$ cat src/rtl/flag_selector.sv
// Flag index sequencer: debounced next/prev buttons step the mux selector modulo count, committed on frame_start.
// Optional auto-advance every AUTO_FRAMES frames is compiled in with `define FLAG_SELECTOR_AUTO_EN.
module flag_selector #(
  parameter int DEBOUNCE_FRAMES = 2,
  parameter int AUTO_FRAMES     = 300
) (
  input  logic       clk,
  input  logic       rst_n,
  input  logic       frame_start,
  input  logic       btn_next,
  input  logic       btn_prev,
  input  logic       auto_mode,
  input  logic [7:0] count,
  output logic [7:0] selector,
  output logic       changed
);

  localparam logic [3:0] DEB_LAST = 4'(DEBOUNCE_FRAMES - 1);

  // Index 0 is the next button, index 1 the prev button.
  logic [1:0] sync1_q, sync2_q;
  logic [1:0] deb_q, deb_d;
  logic [3:0] cnt_q [2];
  logic [3:0] cnt_d [2];
  logic [1:0] req;
  logic [7:0] sel_q, sel_d;
  logic       changed_q, changed_d;
  logic [7:0] n_eff, n_last;
  logic       auto_tick;

  always_ff @(posedge clk or negedge rst_n) begin
    if (!rst_n) begin
      sync1_q <= '0;
      sync2_q <= '0;
    end else begin
      sync1_q <= {btn_prev, btn_next};
      sync2_q <= sync1_q;
    end
  end

  always_comb begin
    deb_d = deb_q;
    cnt_d = cnt_q;
    req   = '0;
    if (frame_start) begin
      for (int i = 0; i < 2; i++) begin
        if (sync2_q[i] == deb_q[i]) begin
          cnt_d[i] = '0;
        end else if (cnt_q[i] == DEB_LAST) begin
          deb_d[i] = sync2_q[i];
          cnt_d[i] = '0;
          req[i]   = sync2_q[i];
        end else begin
          cnt_d[i] = cnt_q[i] + 4'd1;
        end
      end
    end
  end

`ifdef FLAG_SELECTOR_AUTO_EN
  localparam logic [15:0] AUTO_LAST = 16'(AUTO_FRAMES - 1);
  logic [15:0] auto_cnt_q, auto_cnt_d;

  // Any manual request, even an ignored both-pressed one, restarts the auto interval.
  always_comb begin
    auto_cnt_d = auto_cnt_q;
    auto_tick  = 1'b0;
    if (frame_start) begin
      if (!auto_mode || (|req)) begin
        auto_cnt_d = '0;
      end else if (auto_cnt_q == AUTO_LAST) begin
        auto_cnt_d = '0;
        auto_tick  = 1'b1;
      end else begin
        auto_cnt_d = auto_cnt_q + 16'd1;
      end
    end
  end

  always_ff @(posedge clk or negedge rst_n) begin
    if (!rst_n) auto_cnt_q <= '0;
    else        auto_cnt_q <= auto_cnt_d;
  end
`else
  logic unused_auto_mode;
  assign unused_auto_mode = auto_mode;
  assign auto_tick        = 1'b0;
`endif

  assign n_eff  = (count == 8'd0) ? 8'd1 : count;
  assign n_last = n_eff - 8'd1;

  always_comb begin
    sel_d = sel_q;
    if (frame_start) begin
      if (sel_q >= n_eff) begin
        sel_d = '0;
      end else if (req[0] && req[1]) begin
        sel_d = sel_q;
      end else if (req[0] || auto_tick) begin
        sel_d = (sel_q == n_last) ? 8'd0 : sel_q + 8'd1;
      end else if (req[1]) begin
        sel_d = (sel_q == 8'd0) ? n_last : sel_q - 8'd1;
      end
    end
    changed_d = (sel_d != sel_q);
  end

  always_ff @(posedge clk or negedge rst_n) begin
    if (!rst_n) begin
      deb_q     <= '0;
      cnt_q[0]  <= '0;
      cnt_q[1]  <= '0;
      sel_q     <= '0;
      changed_q <= 1'b0;
    end else begin
      deb_q     <= deb_d;
      cnt_q     <= cnt_d;
      sel_q     <= sel_d;
      changed_q <= changed_d;
    end
  end

  assign selector = sel_q;
  assign changed  = changed_q;

endmodule

$ cat config.mk
export PLATFORM = asap7
export DESIGN_NAME = flag_selector
export DESIGN_NICKNAME = d
export VERILOG_FILES = /design/src/rtl/flag_selector.sv
export SDC_FILE = /design/constraint.sdc
export NUM_CORES = 1
export LEC_CHECK = 0
export BUFFER_PORTS_ARGS = -buffer_cell BUFx2_ASAP7_75t_R
export CORE_ASPECT_RATIO = 0.5
export CORE_MARGIN = 1
export CORE_UTILIZATION = 50
export CORNER = BC
export CTS_CLUSTER_SIZE = 30
export DETAILED_ROUTE_END_ITERATION = 10
export GPL_TIMING_DRIVEN = 0
export PLACE_DENSITY_LB_ADDON = 0.08
export SYNTH_ARGS = -nofsm -noshare
export SYNTH_HDL_FRONTEND = slang
export SYNTH_SLANG_ARGS = --single-unit
$ cat constraint.sdc
# times in ps, capacitances in fF
create_clock -name clk -period 420 [get_ports clk]
set_clock_uncertainty 10 [all_clocks]
set_input_delay 42 -clock clk [delete_from_list [all_inputs] [get_ports clk]]
set_output_delay 42 -clock clk [all_outputs]
set_load 0.5 [all_outputs]
# After elaboration in Yosys (flattened, before gate mapping)
# Index checks and enable logic that the tools add are counted.
[classes]
add_sub_neg = 5
n_lt_le_gt_ge = 1
eq_ne = 6
mux = 17
bitwise_logic = 2
reduce_logical = 5
[op_table]
columns = ["operator", "count"]
rows = [
  ["$mux W8", 8],
  ["$logic_not A8 Y1", 2],
  ["$mux W4", 4],
  ["$sub A8 B1 Y8 const B", 2],
  ["$add A4 B1 Y4 const B", 2],
  ["$add A8 B1 Y8 const B", 1],
  ["$eq A4 B1 Y1 const B", 2],
  ["$eq A8 B8 Y1", 1],
  ["$ge A8 B8 Y1", 1],
  ["$ne A8 B8 Y1", 1],
  ["$reduce_and A3 Y1", 2],
  ["$mux W1", 4],
  ["$eq A1 B1 Y1", 2],
  ["$mux W2", 1],
  ["$not A1 Y1", 2],
  ["$logic_and A1 B1 Y1", 1],
]
[word_totals]
reg_bits = 23
word_cells = 44

# Depth between registers and ports, before layout
# Gate-level depths: netlist of the first run.
[logic_depth]
ltp_word = 10
mapped_depth = 11
ltp_nobuf = 9

# Least setup slack after synthesis of the first run
# No wires, ideal clock.
[synth_path]
kind = "input -> register"
startpoint = "in count[1]"
endpoint = "reg changed_q (netlist: changed)"
setup_time_ps = 5.6
arrival_ps = 281.7
required_time_ps = 404.4
setup_slack_ps = 122.7
path_stages = 10
path_buffers = 1
cell_sequence = "BUFx3 > OR4x1 > OR4x1 > XOR2x2 > AOI221x1 > NAND2x1 > AND4x1 > OAI22x1 > OR4x1 > OR3x2"
[synth_between]
elab_chain_cells = 10
elab_cells_between_ends = 13
classes_between = "1 x add/sub; 1 x order compare; 2 x eq/ne; 8 x mux; 1 x reduce/logical"
[synth_rtl]
columns = ["element", "line_no", "rtl"]
rows = [
  ["start, declared", "13", "input logic [7:0] count,"],
  ["$logic_not A8 Y1", "90", "assign n_eff = (count == 8'd0) ? 8'd1 : count;"],
  ["$mux W8 (*)", "90", ""],
  ["$sub A8 B1 Y8", "91", "assign n_last = n_eff - 8'd1;"],
  ["$eq A8 B8 Y1 or $mux W8 (tied branches)", "101, 103", ""],
  ["$mux W8 (on tied branches)", "101, 102", ""],
  ["$mux W8", "100", "end else if (req[0] || auto_tick) begin"],
  ["$mux W8", "98", "end else if (req[0] && req[1]) begin"],
  ["$mux W8 (*)", "96", "if (sel_q >= n_eff) begin"],
  ["$mux W8 (*)", "95", "if (frame_start) begin"],
  ["$ne A8 B8 Y1 (*)", "106", "changed_d = (sel_d != sel_q);"],
  ["net changed_d", "27", "logic changed_q, changed_d;"],
  ["end signal, assigned", "120", "changed_q <= changed_d;"],
  ["end, declared", "27", ""],
]
# Mark *: on every way through the listed nets, which the timed path passes. The rest lies on a longest branch.
# A chain may end at the register's enable or synchronous reset.

# Worst setup path in the final report of the first run
[layout_path]
startpoint = "reg cnt_q[0] (netlist name)"
endpoint = "reg changed_q (netlist: changed)"
[layout_between]
elab_chain_cells = 10
elab_cells_between_ends = 11
classes_between = "2 x eq/ne; 8 x mux; 1 x reduce/logical"
[layout_rtl]
columns = ["element", "line_no", "rtl"]
rows = [
  ["start, declared", "23", "logic [3:0] cnt_q [2];"],
  ["start signal, assigned", "118", "cnt_q <= cnt_d;"],
  ["$eq A4 B1 Y1 (*)", "49", "end else if (cnt_q[i] == DEB_LAST) begin"],
  ["$mux W1 (*)", "49", ""],
  ["$mux W1 (*)", "47", "if (sync2_q[i] == deb_q[i]) begin"],
  ["$mux W2 (*)", "45", "if (frame_start) begin"],
  ["$mux W8", "102", "end else if (req[1]) begin"],
  ["$mux W8", "100", ""],
  ["$mux W8 (*)", "98", ""],
  ["$mux W8 (*)", "96", ""],
  ["$mux W8 (*)", "95", ""],
  ["$ne A8 B8 Y1 (*)", "106", ""],
  ["net changed_d", "27", ""],
]
# Marked as above.

==> results.yml, run 1 <==
timing:
  hold_viol: 0
  finalSetupViolations: 0
  max_freq_mhz: 3110
  rsz0062_at_grt: "false"
  tns_ps: 0
  drv_slew: 0
  relSlewSlack_pct: 73.5
  fin_crit_sh_pct: 76.6
  worst_slew_pin_slew_ps: 84.8
  min_period_ps: 322
logic_synthesis:
  synth_comb_area_leader: "simple AND/OR/NAND/NOR gates"
  avgSynthCellArea_um2: 0.123
  synth_adder_area_share_pct: 0.718
  synth_ff_type: "DFFASRHQNx1"
  synth_compound_area_share_pct: 27.9
  yosysSeqAreaShare_pct: 23.9
  synth.top_cell.area_share_pct: 23.9
  syn_inst: 298
  synth_largest_area_cell: "DFFASRHQNx1"
  async_flop_share_pct: 100
  synth_xor_area_share_pct: 5.71
  yosys_warnings: 1
  synth-seq-cells: 23
  netlist_top_cells_area: "DFFASRHQNx1 (24%), AO21x1 (4.8%), NAND2x1 (4.8%), OAI21x1 (3.8%), INVx1 (3.7%)"
  synth.distinct_cells: 45
  yosys.area_share.simple_pct: 33.4
  synth_area_um2: 36.5
setup_path:
  critPathMaxFanout: 9
  critPathArrivalTime_ps: 350
  cp-end-kind: "flop"
  r2r_start: "cnt_q[0]$_DFFE_PN0P_"
  cp.required_ps: 449
  worstSetupStartpoint: "cnt_q[0]$_DFFE_PN0P_"
  crit_type: "reg2reg"
  startpoint_type: "flop"
clock_tree:
  clock_latency_ps: 41
  cts-resized-gates: 0
  root_buffer: "BUFx4"
  clk_pin_slew_ps: 21
  clockBufferDepth: 2
  cts_made_buffers: 3
  cts_sinks: 23
  cts-htree-levels: 1
  cts_tree: "built"
place:
  port_buffers: 14
  gp_congestion: 0.600
  placed_area_um2: 39.8
  dp_hpwl_um: 646
floorplan:
  io_pins: 23
  die_w_um: 14.1
  start_util_pct: 51.1
  rows: 22
  fp.coreArea_um2: 71.5
  die_h_um: 8.05
  fp.dieArea_um2: 113
global_routing:
  track_usage_pct: 9.30
  grt_pass1_wl_mm: 1.36
  grt_overflow: 0
  grt_start_max_net_pins: 24
  first_global_vias: 2767
final_layout:
  layout-drive-gt1-share_pct: 32.9
  postLayoutCoreUtil_pct: 56.7
  fin_nets: 358
  diodes: 0
  syn2layout_area_growth_pct: 11.0
  finalInstanceArea_um2: 40.6
detailed_routing:
  dr.pass1.iters: 4
  vias: 3156
  routedWlPerCell_um: 2.25
  drt-initial-drc-count: 81
  via_per_inst: 8.16
  drt.antenna.violating_nets: 0
  routed_wl_um: 870
  drc: 0
status:
  run_status: "finished, final reports clean"
power:
  cellLeakagePower_uw: 0.0235
  power_density_mw_per_mm2: 15400
  ir_worst_vdd_uv: 4230
worst_hold_path:
  hp-class: "in2async"
run:
  cap_violations: 0
kinds of logic after synthesis:
| logic type | after synthesis |
|---|---|
| AND/OR/NAND/NOR | 123 |
| AO/OA/AOI/OAI | 84 |
| buffers and inverters | 52 |
| flip-flops | 23 |
| XOR/XNOR | 13 |
| adder cells (fa/ha/maj) | 2 |
| other | 1 |
what timing repair did:
action / 4_1_cts / 5_1_grt
endpoints found under the setup margin: 0 / 0
hold buffers: 5 / 0
endpoints found under the hold margin: 5 / 0
setup buffers: 0 / 0
registers in the layout, indices dropped and copies added, names as in the netlist:
| name | count |
|---|---|
| deb_q | 2 |
| changed | 1 |
| sync2_q | 2 |
| selector | 8 |
| sync1_q | 2 |
| cnt_q | 8 |
power breakdown:
group	switching (uW)	total, uW	internal (uW)
Combinational	235	437	202
Sequential	28.8	138	109
Clock	29.6	48.5	18.9
Total	294	624	330
metal layers:
layer	track usage, %	vias up	wire length [um]
M1	-	1161	-
M2	23.3	1701	325
M3	17.8	263	406
M4	3.04	27	122
M5	1.11	4	14
M6	0	0	1
M7	0	-	0
metrics by stage:
step,power (uW),worst slack (ps),hold WS (ps),cells
2_1_floorplan,510,123,15.1,320
3_3_place_gp,567,102,21.1,378
3_5_place_dp,570,102,21.4,378
4_1_cts,620,101,10.4,387
5_1_grt,642,92.8,10.2,387
6_report,624,98.4,6.03,387
Yosys cell counts, types with 5 or more instances:
library cell / count
AO221x1: 6
INVx1: 31
XOR2x2: 7
DFFASRHQNx1: 23
AND4x1: 9
OA21x2: 11
OR3x1: 12
BUFx3: 5
OR5x1: 5
OAI21x1: 12
AND5x1: 8
BUFx2: 12
AO21x1: 20
OA211x2: 6
OR2x2: 11
XNOR2x2: 6
OAI22x1: 5
AO32x1: 6
NAND2x1: 20
OR4x1: 13
NOR2x1: 9
AND3x1: 12
AND2x2: 14
placed cells by master, fill, tap and decap left out, types with 2 or more instances in the layout:
master	n
INVx1	31
AO211x2	2
MAJx2	2
XOR2x2	7
AO21x1	20
AND3x1	12
OR2x2	11
AND5x1	8
NOR3x1	2
XNOR2x2	6
OA211x2	6
OAI22x1	5
DFFASRHQNx1	23
BUFx2	31
BUFx3	5
NOR2x1	9
TIEHIx1	23
AO221x1	6
OR3x1	12
OA22x2	2
OR5x1	5
BUFx4	3
AO32x1	6
NAND3x1	3
AND4x1	9
AOI22x1	3
OA21x2	11
OR4x1	13
NAND2x1	20
OAI21x1	12
AO22x1	3
AOI21x1	3
AND2x2	14
INVx2	2
area by class of cell:
| type | instances | area [um2] |
|---|---|---|
| inverters | 33 | 1.47 |
| clock buffers | 3 | 0.306 |
| fillers | 427 | 31.0 |
| tie cells | 23 | 1.01 |
| repair buffers | 19 | 1.39 |
| plain buffers | 19 | 1.57 |
| flip-flops and latches | 23 | 8.72 |
| clock inverters | 1 | 0.0875 |
| multi-input cells | 222 | 24.7 |
| well taps | 44 | 1.28 |
critical path, stage by stage, from the launching register on:
cell and delay, ps:
DFFASRHQNx1 60, INVx1 17, AND5x1 51, AND3x1 35, XNOR2x2 28, OR3x1 27
AO32x1 23, AO221x1 23, OA21x2 18, OR3x2 23
final timing paths:
check | cells after the start | to | slack, ps
setup / recovery | 9 | changed$_DFF_PN0_ | 98
hold reg to reg | 1 | sync2_q[0]$_DFF_PN0_ | 21
min in group clk | 3 | sync1_q[1]$_DFF_PN0_ | 11
max in group asynchronous | 2 | selector[6]$_DFF_PN0_ | 370
setup reg to reg | 9 | changed$_DFF_PN0_ | 98
hold / removal | 2 | selector[5]$_DFF_PN0_ | 6
Power figures use the tool's default switching activity.
==> run 2, diff against run 1 <==
Clock period 420 ps to 290 ps, I/O delays scaled along.
==> run 2 against run 1 <==
Compared with the run above: non-clock buffer count up 17; routed wire length up 2.2%; critical path depth is 1 higher; critical endpoint unchanged; highest routed layer is now M5.
==> results.yml, run 2 (synthesis gave the netlist of run 1 again) <==
setup_path:
  startpoint_type: "flop"
  crit_slowest_cell: "DFFASRHQNx1"
  critPathArrivalTime_ps: 315
  crit_type: "reg2reg"
  cp-end-kind: "flop"
  critPathMaxStageDelay_ps: 45
  cp.required_ps: 319
  critPathMaxFanout: 4
  crit_chain: "BUFx3 > OR4x2 > OR3x1 > XNOR2x2 > AND3x1 > OA211x2 > AO22x2 > AND2x2 > OR4x1 > OR3x2"
timing:
  relSlewSlack_pct: 80.0
  hold_viol: 0
  fin_ws_ps: 4.55
  drv_slew: 0
  fin_crit_sh_pct: 98.4
  worst_slew_pin_slew_ps: 64.1
  max_freq_mhz: 3500
  min_period_ps: 285
  finalSetupViolations: 0
  rsz0062_at_grt: "false"
worst_hold_path:
  hp-class: "in2async"
place:
  dp_hpwl_um: 638
  gp_congestion: 0.595
  port_buffers: 14
  place_ws_ps: -15.3
  dp.cells: 378
global_routing:
  track_usage_pct: 9.47
  first_global_vias: 2765
  grt_start_max_net_pins: 18
  grt_overflow: 0
  grt_pass1_wl_mm: 1.38
final_layout:
  final_cells: 404
  syn2layout_area_growth_pct: 16.9
  final_common_cell: "BUFx2"
  layout-drive-gt1-share_pct: 39.2
  final_cell_mix: "BUFx2 (29), INVx1 (28), DFFASRHQNx1 (23), TIEHIx1 (23), BUFx3 (22)"
  fin_nets: 375
  diodes: 0
power:
  power_density_mw_per_mm2: 22500
  ir_worst_vdd_uv: 6330
  cellLeakagePower_uw: 0.0259
floorplan:
  die_h_um: 8.05
  io_pins: 23
  rows: 22
  fp.dieArea_um2: 113
  die_w_um: 14.1
  start_util_pct: 51.1
  fp.coreArea_um2: 71.5
clock_tree:
  root_buffer: "BUFx4"
  cts_tree: "built"
  cts-htree-levels: 1
  cts_made_buffers: 3
  clk_pin_slew_ps: 22
  cts_sinks: 23
  clock_latency_ps: 41
  clockBufferDepth: 2
detailed_routing:
  drc: 0
  via_per_inst: 7.98
  dr.pass1.iters: 4
  vias: 3225
  routedWlPerCell_um: 2.20
  drt-initial-drc-count: 123
  drt.antenna.violating_nets: 0
  routed_wl_um: 889
run:
  cap_violations: 0
status:
  run_status: "finished, final reports clean"
-- run 2: cell count changes in the layout (fill, tap and decap cells not counted), sizes merged --
| cell | change |
|---|---|
| BUF | +17 |
-- run 2: critical path, delay by kind of cell, from the launching register on --
kind                   cells  cell delay, ps
AO/OA/AOI/OAI              2              48
XOR/XNOR                   1              20
buffers and inverters      1              18
flip-flops                 1              45
AND/OR/NAND/NOR            6             141
-- run 2: per-layer routing --
layer | GRT usage (%) | wire [um] | vias up
M7 | 0 | 0 | -
M6 | 0 | 0 | 0
M5 | 1.11 | 13 | 0
M4 | 2.83 | 118 | 21
M3 | 17.6 | 406 | 247
M2 | 24.6 | 351 | 1762
M1 | - | - | 1195
-- run 2: path summary, 6_finish.rpt --
kind,slack [ps],to,depth (start not counted),start
setup reg to reg,5,changed$_DFF_PN0_,10,selector[1]$_DFF_PN0_
max in group asynchronous,222,cnt_q[7]$_DFFE_PN0P_,4,rst_n
hold reg to reg,22,sync2_q[1]$_DFF_PN0_,1,sync1_q[1]$_DFF_PN0_
setup / recovery,5,changed$_DFF_PN0_,10,selector[1]$_DFF_PN0_
min in group clk,10,sync1_q[0]$_DFF_PN0_,4,btn_next
hold / removal,5,cnt_q[5]$_DFFE_PN0P_,3,rst_n
-- run 2: cell type report --
| cell class | instances | area, um2 |
|---|---|---|
| fillers | 427 | 28.8 |
| multi-input cells | 222 | 25.2 |
| flip-flops and latches | 23 | 8.72 |
| repair buffers | 36 | 2.81 |
| plain buffers | 19 | 1.78 |
| inverters | 33 | 1.52 |
| well taps | 44 | 1.28 |
| tie cells | 23 | 1.01 |
| clock buffers | 3 | 0.306 |
| clock inverters | 1 | 0.0875 |
-- run 2: power by group --
group | switching, uW | total (uW) | internal [uW] | leakage [uW]
clock | 43.6 | 70.9 | 27.3 | 0.000294
sequential | 41.3 | 199 | 158 | 0.00251
combinational | 356 | 692 | 336 | 0.0231
-- run 2: metrics by stage --
stage          util, %  total power (uW)  hold WS, ps  TNS, ps  area (um2)
2_1_floorplan        -               742         2.10        0        37.7
3_3_place_gp      55.9               824         20.1    -25.1        40.0
3_5_place_dp      55.9               830         20.1    -26.8        40.0
4_1_cts           58.4               925         5.13        0        41.8
5_1_grt           59.7               993         7.09        0        42.7
6_report          59.7               963         5.09        0        42.7
-- run 2: what timing repair did --
action | CTS | global route
endpoints found under the setup margin | 1 | 1
hold endpoints to repair | 25 | 0
hold buffers | 9 | 0
resized for setup | 9 | 11
setup buffers | 5 | 8
pin swaps | 3 | 4
==> run 3, diff against run 2 <==
Settings changed: GPL_TIMING_DRIVEN 0 to not set.
==> run 3 against run 2 <==
Compared with the run above: register-to-register slack hardly changed; setup slack worse by 1.2 ps; combinational power is 2% higher; power is 2.0% higher; critical path depth stayed put; die area stayed put; global-route usage is 0.19 points higher.
==> results.yml, run 3 (synthesis gave the netlist of run 1 again) <==
timing:
  hold_ws_ps: 3.11
  worst_slew_pin_slew_ps: 53.6
  hold_viol: 0
  relSlewSlack_pct: 83.2
  finalSetupViolations: 0
  max_freq_mhz: 3490
  rsz0062_at_grt: "true"
  fin_crit_sh_pct: 98.9
  min_period_ps: 287
  drv_slew: 0
floorplan:
  io_pins: 23
  fp.dieArea_um2: 113
  die_w_um: 14.1
  start_util_pct: 51.1
  fp.coreArea_um2: 71.5
  die_h_um: 8.05
  rows: 22
final_layout:
  fill_cells: 408
  layout-drive-gt1-share_pct: 40.5
  multi_input_area_um2: 24.9
  diodes: 0
  fin_nets: 400
  final_common_cell: "BUFx3"
  regArea_um2: 8.72
  final_cell_mix: "BUFx3 (48), INVx1 (31), BUFx2 (30)"
  syn2layout_area_growth_pct: 21.7
detailed_routing:
  drc: 0
  vias: 3347
  dr.pass1.iters: 4
  m3_length_um: 414
  drt.antenna.violating_nets: 0
  routed_wl_um: 880
  routedWlPerCell_um: 2.05
  via_per_inst: 7.80
  drt-initial-drc-count: 74
  m4_length_um: 115
  wl_m2_um: 336
setup_path:
  cp-end-kind: "flop"
  cp.required_ps: 320
  startpoint_type: "flop"
  r2r_setup_slack_ps: 3
  critPathMaxFanout: 6
  crit_type: "reg2reg"
  critPathArrivalTime_ps: 317
  r2r_cells: 10
  r2r_start: "selector[3]$_DFF_PN0_"
  r2r-end: "changed$_DFF_PN0_"
clock_tree:
  cts_made_buffers: 3
  clockBufferDepth: 2
  root_buffer: "BUFx4"
  cts_tree: "built"
  clock_latency_ps: 41
  cts-htree-levels: 1
  clk_pin_slew_ps: 22
  cts_sinks: 23
power:
  ir_worst_vdd_uv: 6790
  power_density_mw_per_mm2: 22100
  cellLeakagePower_uw: 0.0280
  p_total_uw: 982
global_routing:
  grt_start_max_net_pins: 16
  track_usage_pct: 9.67
  grt_overflow: 0
  first_global_vias: 2940
  grt_pass1_wl_mm: 1.43
run:
  cap_violations: 0
place:
  port_buffers: 21
  gp_congestion: 0.629
  dp_hpwl_um: 669
worst_hold_path:
  hp-class: "in2async"
status:
  run_status: "finished, final reports clean"
[run 3: area by class of cell]
cell class                      count  area share, %
Tap cell                           44           2.89
Clock buffer                        3          0.689
Timing Repair Buffer               80           15.0
Inverter                           33           3.31
Clock inverter                      1          0.197
Multi-Input combinational cell    222           56.0
Sequential cell                    23           19.6
Tie cell                           23           2.26
[run 3: per-stage QoR]
| step | instance area, um2 | util (%) | setup WS (ps) | TNS [ps] | std cells |
|---|---|---|---|---|---|
| after CTS | 44.0 | 61.5 | 0.254 | 0 | 424 |
| after floorplan | 37.7 | - | 2.92 | 0 | 320 |
| after detailed placement | 43.0 | 60.1 | -0.268 | -0.268 | 411 |
| after global placement | 43.0 | 60.1 | 0.0664 | 0 | 411 |
| final | 44.5 | 62.1 | 3.33 | 0 | 429 |
| after global routing | 44.5 | 62.1 | -0.334 | -0.334 | 429 |
[run 3: power by group]
part           internal, uW  switching, uW  leakage [uW]
logic                   357            345        0.0252
registers               158           50.1       0.00251
clock network          27.3           43.3      0.000294
[run 3: how the worst max path moves through the flow]
stage                               start                 to  slack, ps
finish              selector[3]$_DFF_PN0_  changed$_DFF_PN0_          3
global route        selector[3]$_DFF_PN0_  changed$_DFF_PN0_       -0.3
CTS                 selector[3]$_DFF_PN0_  changed$_DFF_PN0_        0.3
detailed placement               count[0]  changed$_DFF_PN0_       -0.3
global placement                 count[0]  changed$_DFF_PN0_       0.07
floorplan            cnt_q[0]$_DFFE_PN0P_  changed$_DFF_PN0_          3
[run 3: routing by layer]
metal	up-vias	GRT usage, %	share of wire, %
M6	0	0	0
M4	21	2.58	13
M5	0	1.26	1.6
M1	1245	-	-
M2	1807	24.5	38
M3	274	18.6	47
M7	-	0	0
[run 3: repair_timing]
action	CTS	global route
endpoints found under the hold margin	25	0
hold buffers	9	0
setup buffers	0	5
resized for setup	0	0
endpoints found under the setup margin	0	1
[run 3: critical path: stages (launching register included)]
cell,delay [ps]
DFFASRHQNx1,57
BUFx3,20
OAI22x1,8
OR5x1,41
NAND3x2,21
AND2x4,19
AND4x1,23
AOI22x1,15
AO221x1,25
OA21x2,18
OR3x2,24
